<file path="config.mk">
export PLATFORM = asap7
export DESIGN_NAME = preproc_capture_ctrl
export DESIGN_NICKNAME = d
export VERILOG_FILES = /design/src/rtl/preproc_capture_ctrl.sv
export SDC_FILE = /design/constraint.sdc
export NUM_CORES = 1
export LEC_CHECK = 0
export BUFFER_PORTS_ARGS = -buffer_cell BUFx4_ASAP7_75t_R
export CAP_MARGIN = 20
export CORE_MARGIN = 1
export CORE_UTILIZATION = 40
export CORNER = WC
export DETAILED_ROUTE_END_ITERATION = 12
export PLACE_DENSITY = 0.61
export SLEW_MARGIN = 40
export SYNTH_ARGS = -nofsm -noshare
export SYNTH_HDL_FRONTEND = slang
export SYNTH_SLANG_ARGS = --single-unit
</file>
<file path="constraint.sdc">
# times in ps, capacitances in fF
create_clock -name clk -period 1040 [get_ports clk]
set_input_delay 104 -clock clk [delete_from_list [all_inputs] [get_ports clk]]
set_output_delay 104 -clock clk [all_outputs]
set_load 1 [all_outputs]
</file>
<file path="src/rtl/preproc_capture_ctrl.sv">
`default_nettype none
// ============================================================================
// preproc_capture_ctrl : sample-tick sequencer with source select, saturating
//                        offset and len/num packet framing on valid/ready/last.
// Revision: 1.0
// ============================================================================
module preproc_capture_ctrl #(
  parameter int ADC_WIDTH         = 14,
  parameter int NUM_SRC           = 4,
  parameter int SEL_WIDTH         = 2,
  parameter int CLOCKS_PER_SAMPLE = 3,
  parameter int LEN_WIDTH         = 16,
  parameter int NUM_WIDTH         = 8
) (
  input  logic                          clk,
  input  logic                          rst_n,
  input  logic                          cfg_start,
  input  logic                          cfg_abort,
  input  logic [LEN_WIDTH-1:0]          cfg_pkt_len,
  input  logic [NUM_WIDTH-1:0]          cfg_pkt_num,
  input  logic [SEL_WIDTH-1:0]          cfg_src_sel,
  input  logic [ADC_WIDTH-1:0]          cfg_offset,
  input  logic [NUM_SRC*ADC_WIDTH-1:0]  src_data,
  output logic [ADC_WIDTH-1:0]          m_data,
  output logic                          m_valid,
  output logic                          m_last,
  input  logic                          m_ready,
  output logic                          busy,
  output logic                          done,
  output logic                          overflow,
  output logic [NUM_WIDTH-1:0]          pkt_idx
);

  localparam int              C_DIV_W    = (CLOCKS_PER_SAMPLE > 1) ? $clog2(CLOCKS_PER_SAMPLE) : 1;
  localparam logic [C_DIV_W-1:0] C_DIV_LAST = C_DIV_W'(CLOCKS_PER_SAMPLE - 1);

  typedef enum logic [1:0] {
    ST_IDLE  = 2'd0,
    ST_RUN   = 2'd1,
    ST_FLUSH = 2'd2
  } state_t;

  state_t                r_state;
  logic [C_DIV_W-1:0]    r_div;
  logic [LEN_WIDTH-1:0]  r_cnt;
  logic [LEN_WIDTH-1:0]  r_len;
  logic [NUM_WIDTH-1:0]  r_num;
  logic [SEL_WIDTH-1:0]  r_sel;
  logic [ADC_WIDTH-1:0]  r_off;

  logic [ADC_WIDTH-1:0]  w_src;
  logic [ADC_WIDTH:0]    w_sum;
  logic [ADC_WIDTH-1:0]  w_sat;
  logic                  w_tick;
  logic                  w_slot_free;
  logic                  w_last_smp;
  logic                  w_last_pkt;
  logic                  w_start_ok;

  always_comb begin
    w_src = '0;
    for (int i = 0; i < NUM_SRC; i++) begin
      if (r_sel == SEL_WIDTH'(i)) begin
        w_src = src_data[i*ADC_WIDTH +: ADC_WIDTH];
      end
    end
  end

  // Sign-extended sum; the two top bits disagree exactly when the result left the signed range.
  always_comb begin
    w_sum = {w_src[ADC_WIDTH-1], w_src} + {r_off[ADC_WIDTH-1], r_off};
    if (w_sum[ADC_WIDTH] != w_sum[ADC_WIDTH-1]) begin
      w_sat = w_sum[ADC_WIDTH] ? {1'b1, {(ADC_WIDTH-1){1'b0}}} : {1'b0, {(ADC_WIDTH-1){1'b1}}};
    end else begin
      w_sat = w_sum[ADC_WIDTH-1:0];
    end
  end

  assign w_tick      = (r_state == ST_RUN) && (r_div == C_DIV_LAST);
  assign w_slot_free = !m_valid || m_ready;
  assign w_last_smp  = (r_cnt == r_len - LEN_WIDTH'(1));
  assign w_last_pkt  = (pkt_idx == r_num - NUM_WIDTH'(1));
  assign w_start_ok  = cfg_start && !cfg_abort && (cfg_pkt_len != '0) && (cfg_pkt_num != '0);

  always_ff @(posedge clk or negedge rst_n) begin
    if (!rst_n) begin
      r_state  <= ST_IDLE;
      r_div    <= '0;
      r_cnt    <= '0;
      r_len    <= '0;
      r_num    <= '0;
      r_sel    <= '0;
      r_off    <= '0;
      m_data   <= '0;
      m_valid  <= 1'b0;
      m_last   <= 1'b0;
      busy     <= 1'b0;
      done     <= 1'b0;
      overflow <= 1'b0;
      pkt_idx  <= '0;
    end else begin
      done <= 1'b0;
      if (cfg_abort && (r_state != ST_IDLE)) begin
        // overflow is deliberately kept so software can still see a lossy aborted run.
        r_state <= ST_IDLE;
        r_div   <= '0;
        r_cnt   <= '0;
        pkt_idx <= '0;
        m_valid <= 1'b0;
        m_last  <= 1'b0;
        busy    <= 1'b0;
      end else begin
        case (r_state)
          ST_IDLE: begin
            if (w_start_ok) begin
              r_len    <= cfg_pkt_len;
              r_num    <= cfg_pkt_num;
              r_sel    <= cfg_src_sel;
              r_off    <= cfg_offset;
              overflow <= 1'b0;
              r_div    <= '0;
              r_cnt    <= '0;
              pkt_idx  <= '0;
              busy     <= 1'b1;
              r_state  <= ST_RUN;
            end
          end
          ST_RUN: begin
            r_div <= w_tick ? '0 : r_div + C_DIV_W'(1);
            if (w_tick && w_slot_free) begin
              m_data  <= w_sat;
              m_valid <= 1'b1;
              m_last  <= w_last_smp;
              if (w_last_smp) begin
                // Packet boundary: the only point where source and offset may change.
                r_cnt   <= '0;
                pkt_idx <= pkt_idx + NUM_WIDTH'(1);
                r_sel   <= cfg_src_sel;
                r_off   <= cfg_offset;
                if (w_last_pkt) begin
                  r_state <= ST_FLUSH;
                end
              end else begin
                r_cnt <= r_cnt + LEN_WIDTH'(1);
              end
            end else begin
              if (w_tick) begin
                overflow <= 1'b1;
              end
              if (m_valid && m_ready) begin
                m_valid <= 1'b0;
                m_last  <= 1'b0;
              end
            end
          end
          ST_FLUSH: begin
            if (m_valid && m_ready) begin
              m_valid <= 1'b0;
              m_last  <= 1'b0;
              busy    <= 1'b0;
              done    <= 1'b1;
              r_cnt   <= '0;
              r_div   <= '0;
              pkt_idx <= '0;
              r_state <= ST_IDLE;
            end
          end
          default: begin
            r_state <= ST_IDLE;
          end
        endcase
      end
    end
  end

endmodule
`default_nettype wire

</file>
# Word level (Yosys, flattened, before mapping)
# Index checks and enable logic that the tools add are counted.
# totals
output_inout_bits	27
reg_bits	87
in_bits	101
elab_cells	124
# classes
bitwise_logic	1
n_addsub	6
eq_ne	19
mux	56
n_reduce_logical	28
# ops
operator	n
$mux W14	9
$mux W16	5
$pmux W16 S3	1
$mux W8	5
$pmux W14 S2	1
$mux W2	12
$pmux W8 S3	1
$reduce_and A5 Y1	4
$add A16 B1 Y16 const B	1
$eq A16 B16 Y1	1
$reduce_bool A16 Y1	1
$sub A16 B1 Y16 const B	1
$add A14 B14 Y15	1
$mux W1	15
$pmux W2 S3	2
$reduce_and A3 Y1	4
$add A8 B1 Y8 const B	1
$eq A2 B2 Y1 const B	4
$eq A8 B8 Y1	1
$ne A2 B2 Y1 const B	4
$pmux W1 S2	4
$reduce_bool A8 Y1	1
$sub A8 B1 Y8 const B	1
$logic_and A1 B1 Y1	7
16 further kinds	23

# Depth between registers and ports, before layout
# Gate-level depths: netlist (run 1).
# logic_depth
ltp_word	8
ltp_mapped	18
depth_no_buf	15

# Worst setup path after synthesis (run 1)
# Ideal clock, no wire load.
# synth_timing
path_kind	reg-to-reg
from	reg r_sel[1]
to	reg m_data[10]
setup_time_ps	11.2
t_arrival_ps	933.1
setup_slack_ps	95.7
t_required_ps	1028.8
path_buffers	4
path_stages_with_launch	18
period_less_slack_ps	944.3
cell_sequence	DFFASRHQNx1 BUFx6f BUFx12f OA211x2 OR3x1 BUFx6f OA22x2 AO221x1 OA211x2 OA211x2 OR3x1 MAJx2 MAJx2 FAx1 AND2x2 OR2x2 AO32x1 BUFx2
# synth_via
elab_chain_cells	8
word_cells_on_any_way	12
classes_between	add/sub (1); eq/ne (4); mux (6); reduce/logical (1)
# synth_lines
element	line_no	rtl
start, declared	48	logic [SEL_WIDTH-1:0] r_sel;
start signal, assigned	118	r_sel <= cfg_src_sel;
start signal, assigned	138	r_sel <= cfg_src_sel;
$logic_not A2 Y1	63	if (r_sel == SEL_WIDTH'(i)) begin
$mux W14 (3 in series)	63	
$mux W14 *	63	
$add A14 B14 Y15 *	71	w_sum = {w_src[ADC_WIDTH-1], w_src} + {r_off[ADC_WIDTH-1], r_off};
$mux W14 or $ne A1 B1 Y1 (tied branches)	73, 72	
$mux W14 *	72	if (w_sum[ADC_WIDTH] != w_sum[ADC_WIDTH-1]) begin
end signal, assigned	131	m_data <= w_sat;
end, declared	24	output logic [ADC_WIDTH-1:0] m_data,
# Mark *: on every way between the ends. The rest lies on a longest branch, timed or not.
# A chain may end at the register's enable or synchronous reset.

# Worst setup path after layout (run 1)
# layout_timing
from	reg r_sel[0]
to	reg m_data[0]
# Same word-level chain as after synthesis.

==> metrics.sh, run 1 <==
CRIT_PATH_END_KIND='flop'
MIN_CYCLE_TIME_LAYOUT_PS=1000
FINAL_NET_COUNT=1007
YOSYSWARNINGCOUNT=1
POSTSYNTHCELLCOUNT=699
SLEW_AT_THE_PIN_WITH_THE_WORST_MAX_SLEW_SLACK_PS=163
FP.DIEW_UM=17.3
CTS_ROOT_BUF='BUFx4_ASAP7_75t_R'
CRIT_PATH_MAX_FANOUT=15
NUMBER_OF_DIODES=0
FLOORPLAN.INITIALDENSITY_PCT=40.7
NUMBER_OF_VIAS_IN_THE_ROUTED_LAYOUT=6878
FINAL.SETUP_SKEW_PS=9.07
WORSTSETUPSTARTPOINTTYPE='flop'
ROUTE.FINAL.WIRE_LENGTH_UM=1950
TRITONCTS.NUM_BUFFERS=9
AREA_GROWTH_SYN_TO_LAYOUT_PCT=21.8
SETUP_TNS_PS=0
DETAIL_ROUTE.FIRST_PASS.ITERATIONS=4
DIE_HEIGHT_UM=17.3
POST_SYNTH.CELL_AREA_AVG_UM2=0.134
ASYNC_FLOP_SHARE_PCT=100
SETUP.WORST_PATH.CLASS='flop to flop'
DRV.MAX_CAP_VIOLATION_COUNT=0
CTS.SINK_COUNT=87
NUMPORTBUFFERS=127
ROUTE.DETAILED.VIAS_PER_INST=6.74
M4ROUTEDLENGTH_UM=180
POST_DP_HPWL_UM=1550
OUTCOME='complete, no violations'
POWER.STATIC_LEAKAGE_uW=1.24
FINAL-INSTANCE-COUNT-EXCL-FILL=1021
YS_DOMINANT_REG_CELL='DFFASRHQNx1_ASAP7_75t_R'
WL_PER_CELL_UM=1.91
COUNT_OF_FINAL_SETUP_VIOLATORS=0
NUMBER_OF_BUFFERS_ON_THE_LONGEST_CLOCK_PATH=2
HOLD_FAILS_FINAL_RPT=0
ROUTE.M3.WL_UM=876
GRT_MAX_DEGREE=60
TIMING.HOLD.WORST.CLASS='input pin to async pin'
LAYOUT_WORST_PATH_CYCLE_SHARE_PCT=96.2
IO-PIN-COUNT=128
CLK-INSERTION-DELAY-LATE_PS=98
FLOORPLAN.DIE_AREA_UM2=300
CTS_RESIZED=0
SLEW_VIOL_FINAL=0
YOSYSUNIQUECELLTYPES=44
POSTSYNTHREGISTERBITS=87
WORST-R2R-CELL-COUNT=15
DETAIL_ROUTE.ITER0.VIOLATIONS=143
WORST_SETUP_HOLD_PATH_CLK_SLEW_PS=42
MAX_SLEW_HEADROOM_PCT=49.0
ACHIEVABLE-FREQUENCY_GHz=1.00
RSZ0062_AT_GRT='false'
WORSTPATHREQUIRED_PS=1130
WORST-ENDPOINT-ARRIVAL_PS=1090
DP_CELLS=997
POWER_PER_CELL_AREA_mW_PER_MM2=4530
DRT.ANTENNA.VIOLATING_NETS=0
PLACE_CONGESTION=0.551
PRE_CTS_SLACK_PS=23.4
WORST_IR_DROP_VDD_V=0.00124
GLOBALROUTE.TOTALOVERFLOW=0
DRT-M2-WL_UM=842
DRC=0
SYNTH-SEQ-AREA-SHARE_PCT=35.1
FINALWORSTSETUPSLACK_PS=39.9
GLOBAL_ROUTE.USAGE.TOTAL_PCT=7.97
CLOCK_TREE_FROM_TRITONCTS='done'
LAYOUT-DRIVE-GT1-SHARE_PCT=40.8
CTS-HTREE-LEVELS=3
NUMBER_OF_GLOBAL_ROUTE_VIAS_BEFORE_REPAIR=6328
FP-ROW-COUNT=56
GRT_FIRST_PASS_WIRELENGTH_UM=3140
FLOORPLAN_CORE_AREA_UM2=231
SYNTHESIS.AREA_UM2=94.0
worst max-delay path, stage by stage, from the launching register on:
cell	delay, ps
DFFASRHQNx1_ASAP7_75t_R	117
INVx2_ASAP7_75t_R	51
OA211x2_ASAP7_75t_R	77
OR3x1_ASAP7_75t_R	60
OA22x2_ASAP7_75t_R	47
AO221x1_ASAP7_75t_R	43
OA211x2_ASAP7_75t_R	65
OA211x2_ASAP7_75t_R	52
OR3x1_ASAP7_75t_R	60
MAJx2_ASAP7_75t_R	52
MAJx2_ASAP7_75t_R	45
FAx1_ASAP7_75t_R	136
OR2x2_ASAP7_75t_R	84
AO21x1_ASAP7_75t_R	42
AND2x2_ASAP7_75t_R	29
AO21x1_ASAP7_75t_R	32
through the flow:
stage / power [µW] / cell area (µm²) / utilization, % / hold slack (ps)
2_1_floorplan: 431 / 97.7 / - / 75.8
5_1_grt: 542 / 114 / 49.5 / 15.6
3_5_place_dp: 472 / 112 / 48.3 / 87.3
3_3_place_gp: 469 / 111 / 48.2 / 84.6
6_report: 519 / 114 / 49.5 / 24.5
4_1_cts: 519 / 113 / 49.0 / 30.5
registers in the layout, summed over array words and instances (netlist names):
signal    count
busy          1
done          1
m_data       14
m_last        1
m_valid       1
overflow      1
pkt_idx       8
r_cnt        16
r_div         2
r_len        16
r_num         8
r_off        14
r_sel         2
r_state       2
synth_stat cells, drive strengths merged, types with 5 or more instances:
cell type | instances | share of area [%]
AO211 | 6 | 1.5
AOI21 | 5 | 0.62
OR5 | 5 | 0.62
AO32 | 10 | 1.2
OR4 | 11 | 1.2
NAND2 | 49 | 4.6
AND3 | 22 | 2.0
AND5 | 6 | 1.1
OR3 | 25 | 2.3
INV | 74 | 3.5
NOR2 | 36 | 3.4
OAI21 | 20 | 2.5
AND4 | 11 | 1.2
DFFASRHQN | 87 | 35
XOR2 | 16 | 2.7
AND2 | 39 | 3.7
OA211 | 22 | 2.7
OR2 | 30 | 2.8
AO21 | 74 | 6.9
XNOR2 | 33 | 5.6
BUF | 37 | 3.4
OA21 | 46 | 5.0
placed cells by master (no fill, tap or decap), drive strengths merged, types with 5 or more instances in the layout:
cell type  netlist  final
AOI21            5      5
TIEHI            1     87
DFFASRHQN       87     87
OR2             30     30
OR5              5      5
OA211           22     22
AO211            6      6
OR4             11     11
BUF             37    157
OA21            46     46
NOR2            36     36
AO32            10     10
AND5             6      6
AND2            39     39
AND4            11     11
XOR2            16     16
OAI21           20     20
OR3             25     25
AND3            22     22
AO21            74     74
XNOR2           33     33
INV             74     78
NAND2           49     49
metal layers:
| layer | vias up | global-route usage [%] | share of wire (%) |
|---|---|---|---|
| M1 | 2724 | - | - |
| M2 | 3803 | 19.7 | 43 |
| M3 | 294 | 14.6 | 45 |
| M4 | 55 | 3.19 | 9.2 |
| M5 | 2 | 1.91 | 2.5 |
| M6 | 0 | 0 | 0 |
| M7 | - | 0 | 0 |
final timing paths:
| path | start | slack (ps) | endpoint |
|---|---|---|---|
| worst min register to register | m_last | 86 | m_last |
| max in group asynchronous | rst_n | 808 | m_data[9] |
| worst min-delay path | rst_n | 25 | r_num[6] |
| worst max-delay path | r_sel[0] | 40 | m_data[0] |
| worst max register to register | r_sel[0] | 40 | m_data[0] |
| min in group clk | cfg_offset[10] | 43 | r_off[10] |
area by class of cell:
class	instances	area [µm²]
fillers	1223	117
flip-flops and latches	87	33.0
inverters	74	3.30
tie cells	87	3.81
multi-input cells	500	54.4
clock inverters	4	0.335
clock buffers	12	1.37
repair buffers	145	15.0
well taps	112	3.27
cells by family after synthesis:
family / share of synthesized area, %
AOI/OAI and AO/OA: 25.0
buffers and inverters: 6.93
adders and majority gates: 0.853
and+or+nand+nor: 23.8
DFF: 35.1
other: 0.0465
xor gates and xnor gates: 8.36
power by group:
part,internal (µW),total [µW],switching (µW)
Clock,20.1,47.9,27.8
Combinational,192,344,151
Sequential,97.7,127,29.0
Total,310,519,208
timing repair:
item / 4_1_cts / 5_1_grt
endpoints found under the setup margin: 0 / 9
hold buffers: 0 / 1
setup buffers: 0 / 3
endpoints found under the hold margin: 0 / 10
Power figures use the tool's default switching activity.
==> inputs of run 2 (changes only) <==
Settings changed: CORE_UTILIZATION 40 to 35, PLACE_DENSITY 0.61 to 0.55, REMOVE_ABC_BUFFERS from default to 1, SETUP_SLACK_MARGIN from default to 5.0.
==> run 2 against run 1 <==
Flip-flop and latch count did not move. First-iteration DRC count fell by 47%. Combinational power barely moved. Total power rose by 0.72%. Critical path depth rose by 1.
==> metrics.sh, run 2 (synthesized netlist as in run 1, its figures left out) <==
OUTCOME='complete, no violations'
GRT_MAX_DEGREE=47  # -22%
SW_FRAC_OF_TOTAL_PCT=39.6  # -0.37 points
GLOBALROUTE.TOTALOVERFLOW=0  # unchanged
FINAL-INSTANCE-COUNT-EXCL-FILL=1030  # +0.88%
FLOORPLAN.INITIALDENSITY_PCT=35.6  # -5.1 points
LAYOUT_COMMONEST_CELL='BUFx4_ASAP7_75t_R'
COUNT_OF_FINAL_SETUP_VIOLATORS=0  # unchanged
NET_LOAD_SWITCHING_POWER_uW=207  # -0.22%
ROUTE.FINAL.WIRE_LENGTH_UM=1990  # +2.4%
FLOORPLAN.DIE_AREA_UM2=338  # +13%
DETAIL_ROUTE.FIRST_PASS.ITERATIONS=4  # unchanged
CTS.REPAIR_TIMING.SETUP_BUFFER_COUNT=0  # unchanged
DRT-M2-WL_UM=817  # -3.0%
WORST_SETUP_HOLD_PATH_CLK_SLEW_PS=43  # about the same
CLK-INSERTION-DELAY-LATE_PS=98  # about the same
M4ROUTEDLENGTH_UM=183  # +1.7%
WORST_IR_DROP_VDD_V=0.00140  # +12%
FLOORPLAN_CORE_AREA_UM2=264  # +14%
CTS-HTREE-LEVELS=3  # unchanged
LAYOUT_COMMON_CELLS='BUFx4_ASAP7_75t_R (136), DFFASRHQNx1_ASAP7_75t_R (87), TIEHIx1_ASAP7_75t_R (87)'
POWER_FRAC_CLOCK_PCT=9.7  # +0.5 points
SLEW_AT_THE_PIN_WITH_THE_WORST_MAX_SLEW_SLACK_PS=165  # +1.51 ps
NUMPORTBUFFERS=127  # unchanged
PLACED_CELL_AREA_UM2=113  # +1.0%
WORSTSETUPSTARTPOINTTYPE='flop'
CTS_ROOT_BUF='BUFx4_ASAP7_75t_R'
GLOBAL_ROUTE.USAGE.TOTAL_PCT=7.16  # -0.81 points
DETAIL_ROUTE.ITER0.VIOLATIONS=76  # -47%
DRV.MAX_CAP_VIOLATION_COUNT=0  # unchanged
FP-ROW-COUNT=60  # +7.1%
MULTI_INPUT_AREA_UM2=54.4  # unchanged
NUMBER_OF_VIAS_IN_THE_ROUTED_LAYOUT=6784  # -1.4%
WORSTPATHCELLLIST='INVx2, BUFx2, OA211x2, AO21x1, XNOR2x2, OR2x2, OA21x2, OA211x2, OR3x1, MAJx2, MAJx2, FAx1, OR2x2, AO21x1, AND2x2, AO21x1'
RSZ0062_AT_GRT='false'
POWER.STATIC_LEAKAGE_uW=1.24  # +0.19%
SETUP_TNS_PS=0  # unchanged
HOLD_FAILS_FINAL_RPT=0  # unchanged
TRITONCTS.NUM_BUFFERS=9  # unchanged
CTS.SINK_COUNT=87  # unchanged
POWER_FRAC_COMB_PCT=66.1  # -0.2 points
DRC=0  # unchanged
HOLD_SLACK_PS=24.7  # +0.204 ps
ROUTE.DETAILED.VIAS_PER_INST=6.59  # -2.2%
MAX_SLEW_HEADROOM_PCT=48.6  # -0.47 points
CTSHOLDBUFFERS=0  # unchanged
DIE_HEIGHT_UM=18.4  # +6.1%
SEQ_POWER_SHARE_PCT=24.2  # -0.3 points
CRITICAL_PATH_BUFFERS_AND_INVERTERS=2  # +1
DP_CELLS=1011  # +1.4%
AREA_GROWTH_SYN_TO_LAYOUT_PCT=22.4
CRIT_PATH_FREQUENT_CELL='AO21x1_ASAP7_75t_R'
WORSTPATHREQUIRED_PS=1132  # +2 ps
AREA_TAKEN_BY_FLIP_FLOPS_AND_LATCHES_UM2=33.0  # unchanged
LAYOUT_WORST_PATH_CYCLE_SHARE_PCT=94.3  # -1.9 points
DRT.ANTENNA.VIOLATING_NETS=0  # unchanged
CLOCK_TREE_FROM_TRITONCTS='done'
SETUP.WORST_PATH.CLASS='flop to flop'
CTS_RESIZED=0  # unchanged
FINAL.SETUP_SKEW_PS=7.92  # -1.15 ps
PLACE_CONGESTION=0.551  # -0.16%
P_TOTAL_uW=523  # +0.72%
GRT_FIRST_PASS_WIRELENGTH_UM=3160  # +0.41%
INTERNAL_POWER_CONTRIBUTION_uW=314  # +1.3%
CRITPATHMAXSTAGEDELAY_PS=133  # -4 ps
POSTLAYOUTCELLAREA_UM2=115  # +0.48%
FINAL_NET_COUNT=1008  # +0.099%
LARGESTREGISTERS='r_cnt: 16 flops, r_len: 16 flops'
ROUTE.M3.WL_UM=932  # +6.4%
CRIT_FAMILY='compound AO/OA/AOI/OAI gates'
FP.DIEW_UM=18.4  # +6.1%
WORST_PATH_MAX_DELAY_CELL='FAx1_ASAP7_75t_R'
POWER_PER_CELL_AREA_mW_PER_MM2=4540  # +0.23%
WORST-ENDPOINT-ARRIVAL_PS=1072  # -18 ps
LAYOUT-DRIVE-GT1-SHARE_PCT=40.9  # +0.065 points
IO-PIN-COUNT=128  # unchanged
ACHIEVABLE-FREQUENCY_GHz=1.02  # +2.0%
WL_PER_CELL_UM=1.94  # +1.5%
CRIT_PATH_END_KIND='flop'
MIN_CYCLE_TIME_LAYOUT_PS=981  # -19.6 ps
CRIT_PATH_MAX_FANOUT=12  # -3
TIMING.HOLD.WORST.CLASS='input pin to async pin'
NFILLCELLS=1434  # +17%
NUMBER_OF_DIODES=0  # unchanged
POST_DP_HPWL_UM=1610  # +4.1%
NUMBER_OF_GLOBAL_ROUTE_VIAS_BEFORE_REPAIR=6336  # +0.13%
SLEW_VIOL_FINAL=0  # unchanged
NUMBER_OF_BUFFERS_ON_THE_LONGEST_CLOCK_PATH=2  # unchanged
[run 2: cell types whose count changed in the layout (fill, tap and decap cells not counted)]
cell	delta
BUFx12f_ASAP7_75t_R	-1
BUFx10_ASAP7_75t_R	+1
INVx4_ASAP7_75t_R	-1
BUFx3_ASAP7_75t_R	+1
BUFx4_ASAP7_75t_R	+1
INVx3_ASAP7_75t_R	-1
BUFx2_ASAP7_75t_R	-1
BUFx16f_ASAP7_75t_R	+1
INVx5_ASAP7_75t_R	+1
[run 2: layout make-up]
type / instances / area share, %
Multi-Input combinational cell: 500 / 47.3
Tie cell: 87 / 3.31
Sequential cell: 87 / 28.7
Clock inverter: 3 / 0.241
Inverter: 74 / 2.87
Timing Repair Buffer: 146 / 13.2
Clock buffer: 13 / 1.37
Tap cell: 120 / 3.04
[run 2: power groups by stage]
stage | combinational, µW | sequential [µW] | clock, µW
CTS | 347 | 127 | 51.4
detailed placement | 347 | 129 | 0
global route | 364 | 129 | 53.8
floorplan | 288 | 130 | 0
finish | 345 | 127 | 50.8
global placement | 343 | 129 | 0
[run 2: worst paths after layout]
path | start | end | slack, ps | depth (start not counted)
min in group clk | cfg_pkt_len[11] | r_len[11] | 42 | 2
worst min register to register | m_last | m_last | 87 | 1
max in group asynchronous | rst_n | r_cnt[4] | 780 | 6
worst min-delay path | rst_n | r_len[8] | 25 | 2
worst max-delay path | r_sel[0] | m_data[0] | 59 | 16
worst max register to register | r_sel[0] | m_data[0] | 59 | 16
[run 2: stage by stage]
step                      util [%]  setup WS, ps
final                         43.5          59.5
after floorplan                  -         -75.1
after detailed placement      42.7          64.0
after CTS                     43.4          57.4
after global routing          43.5          23.6
after global placement        42.3          76.9
[run 2: routing by layer]
metal  share of wire (%)  up-vias  global-route usage, %
M5                   3.1        0                   2.12
M7                     0        -                      0
M1                     -     2726                      -
M6                     0        0                      0
M4                   9.2       59                   3.25
M3                    47      287                   13.6
M2                    41     3712                   16.3
==> inputs of run 3 (changes only) <==
Settings changed: BUFFER_PORTS_ARGS -buffer_cell BUFx4_ASAP7_75t_R to -buffer_cell BUFx2_ASAP7_75t_R, PLACE_DENSITY 0.55 to default, PLACE_DENSITY_LB_ADDON from default to 0.15.
==> run 3 against run 2 <==
Total power fell by 1.3%. Clock-buffer cell count down 1. Clock skew fell by 0.25 ps. Routed wire length decreased by 0.50%. Via count is 0.37% higher. Non-clock buffer count unchanged. Worst setup slack worse by 9.4 ps. Clock power fell by 2%. Highest routed layer unchanged. Die area unchanged. Cell count is the same. Sequential share of layout area grew 0.92 points. Sequential power about the same.
==> metrics.sh, run 3 (synthesized netlist as in run 1, its figures left out) <==
DRT.ANTENNA.VIOLATING_NETS=0  # unchanged
LAYOUT_WORST_PATH_CYCLE_SHARE_PCT=95.2  # +0.91 points
WL_PER_CELL_UM=1.93  # -0.50%
CRITPATHMAXSTAGEDELAY_PS=129  # -3 ps
NUMBER_OF_BUFFERS_ON_THE_LONGEST_CLOCK_PATH=2  # unchanged
COUNT_OF_FINAL_SETUP_VIOLATORS=0  # unchanged
CTS_ROOT_BUF='BUFx4_ASAP7_75t_R'
FP-ROW-COUNT=60  # unchanged
WORST-ENDPOINT-ARRIVAL_PS=1081  # +9 ps
GLOBALROUTEM2UTIL_PCT=16.4  # +0.096 points
NUMBER_OF_GLOBAL_ROUTE_VIAS_BEFORE_REPAIR=6316  # -0.32%
SETUP.WORST_PATH.CLASS='flop to flop'
IO-PIN-COUNT=128  # unchanged
GLOBALROUTE.TOTALOVERFLOW=0  # unchanged
SLEW_AT_THE_PIN_WITH_THE_WORST_MAX_SLEW_SLACK_PS=169  # +3.90 ps
LAYOUT_COMMON_CELLS='BUFx2_ASAP7_75t_R (133), DFFASRHQNx1_ASAP7_75t_R (87), TIEHIx1_ASAP7_75t_R (87)'
POST_DP_HPWL_UM=1560  # -3.2%
DRV.MAX_CAP_VIOLATION_COUNT=0  # unchanged
FLOORPLAN.DIE_AREA_UM2=338  # unchanged
DIE_HEIGHT_UM=18.4  # unchanged
GLOBAL_ROUTE.PEAK_USAGE_LAYER='M2'
ACHIEVABLE-FREQUENCY_GHz=1.01  # -0.95%
CTS-HTREE-LEVELS=3  # unchanged
WORSTSETUPSTARTPOINTTYPE='flop'
CRIT_FAMILY='compound AO/OA/AOI/OAI gates'
SLEW_VIOL_FINAL=0  # unchanged
CLK-INSERTION-DELAY-LATE_PS=98  # about the same
GRT_FIRST_PASS_WIRELENGTH_UM=3160  # about the same
NUMBER_OF_VIAS_IN_THE_ROUTED_LAYOUT=6809  # +0.37%
FLOORPLAN_CORE_AREA_UM2=264  # unchanged
SETUP_TNS_PS=0  # unchanged
CRIT_PATH_MAX_FANOUT=43  # +31
GRT_M3_USE_PCT=13.7  # +0.14 points
LARGESTREGISTERS='r_cnt: 16 flops, r_len: 16 flops'
NUMPORTBUFFERS=127  # unchanged
GRTUSAGEM4_PCT=3.14  # -0.11 points
ROUTE.FINAL.WIRE_LENGTH_UM=1980  # -0.50%
DETAIL_ROUTE.ITER0.VIOLATIONS=132  # +74%
WORST_SETUP_PATH_STARTPOINT='r_sel[1]'
RR_STARTPOINT='r_sel[1]'
NUMBER_OF_DIODES=0  # unchanged
MIN_CYCLE_TIME_LAYOUT_PS=990  # +9.44 ps
FINAL.SETUP_SKEW_PS=7.67  # -0.249 ps
PLACED_CELL_AREA_UM2=109  # -3.6%
FINAL_NET_COUNT=1008  # unchanged
GRT_MAX_DEGREE=62  # +32%
WORST_PATH_MAX_DELAY_CELL='FAx1_ASAP7_75t_R'
LAYOUT.CORE_UTILIZATION_PCT=42.2  # -1.4 points
DETAIL_ROUTE.FIRST_PASS.ITERATIONS=4  # unchanged
LAYOUT-DRIVE-GT1-SHARE_PCT=40.9  # unchanged
WORST_SETUP_HOLD_PATH_CLK_SLEW_PS=42  # about the same
DRC=0  # unchanged
OUTCOME='complete, no violations'
GLOBAL_ROUTE.USAGE.TOTAL_PCT=7.11  # -0.050 points
TIMING.HOLD.WORST.CLASS='input pin to async pin'
WORSTPATHREQUIRED_PS=1131  # about the same
CTS.SINK_COUNT=87  # unchanged
MAX_SLEW_HEADROOM_PCT=47.3  # -1.2 points
WORST_IR_DROP_VDD_V=0.00155  # +11%
POWER_PER_CELL_AREA_mW_PER_MM2=4630  # +1.9%
CRITICAL_PATH_BUFFERS_AND_INVERTERS=2  # unchanged
P_TOTAL_uW=516  # -1.3%
CLOCK_TREE_FROM_TRITONCTS='done'
FP.DIEW_UM=18.4  # unchanged
POSTLAYOUTCELLAREA_UM2=111  # -3.1%
TRITONCTS.NUM_BUFFERS=9  # unchanged
CRIT_PATH_END_KIND='flop'
ROUTE.DETAILED.VIAS_PER_INST=6.61  # +0.37%
LAYOUT_COMMONEST_CELL='BUFx2_ASAP7_75t_R'
WORSTPATHCELLLIST='BUFx6f, INVx3, AO211x2, NAND2x1, AO22x1, AO221x1, OA211x2, OA211x2, OR3x1, MAJx2, MAJx2, FAx1, AND2x2, OR2x2, AO21x1, OA21x2'
HOLD_FAILS_FINAL_RPT=0  # unchanged
AREA_GROWTH_SYN_TO_LAYOUT_PCT=18.6
PLACE_CONGESTION=0.542  # -1.5%
RSZ0062_AT_GRT='false'
FLOORPLAN.INITIALDENSITY_PCT=35.6  # unchanged
POWER.STATIC_LEAKAGE_uW=1.12  # -9.5%
-- run 3: area by class of cell --
class	count	area, µm²
Timing Repair Buffer	146	11.6
Inverter	74	3.30
Clock buffer	12	1.47
Multi-Input combinational cell	500	54.4
Sequential cell	87	33.0
Clock inverter	4	0.321
Tap cell	120	3.50
Fill cell	1449	153
Tie cell	87	3.81
-- run 3: final timing paths --
path	to	slack, ps	cells after the start
min in group clk	r_num[3]	31	2
min reg2reg	overflow	85	1
max in group asynchronous	r_div[1]	823	5
max reg2reg	m_data[6]	50	16
max	m_data[6]	50	16
min	r_len[6]	23	2
-- run 3: layer usage --
metal	up-vias	wire length [µm]
M5	0	53
M7	-	0
M4	62	167
M2	3736	835
M6	0	0
M3	284	928
M1	2727	-
-- run 3: power breakdown --
part / total (µW) / internal (µW) / switching (µW)
clock: 49.6 / 21.8 / 27.7
combinational: 340 / 189 / 150
sequential: 126 / 97.7 / 28.4
total: 516 / 309 / 206
-- run 3: stage by stage --
stage | hold slack [ps] | cells | setup slack [ps]
final | 23.3 | 1030 | 50.0
after CTS | 29.2 | 1025 | 42.2
after global placement | 84.5 | 1002 | 61.1
after global routing | 16.4 | 1030 | 15.5
after floorplan | 75.8 | 748 | -75.1
after detailed placement | 86.8 | 1009 | 46.9
-- run 3: timing repair --
action / 4_1_cts / 5_1_grt
hold buffers: 0 / 1
setup buffers: 0 / 2
endpoints found under the hold margin: 0 / 11
resized for setup: 0 / 0
setup endpoints to repair: 0 / 3
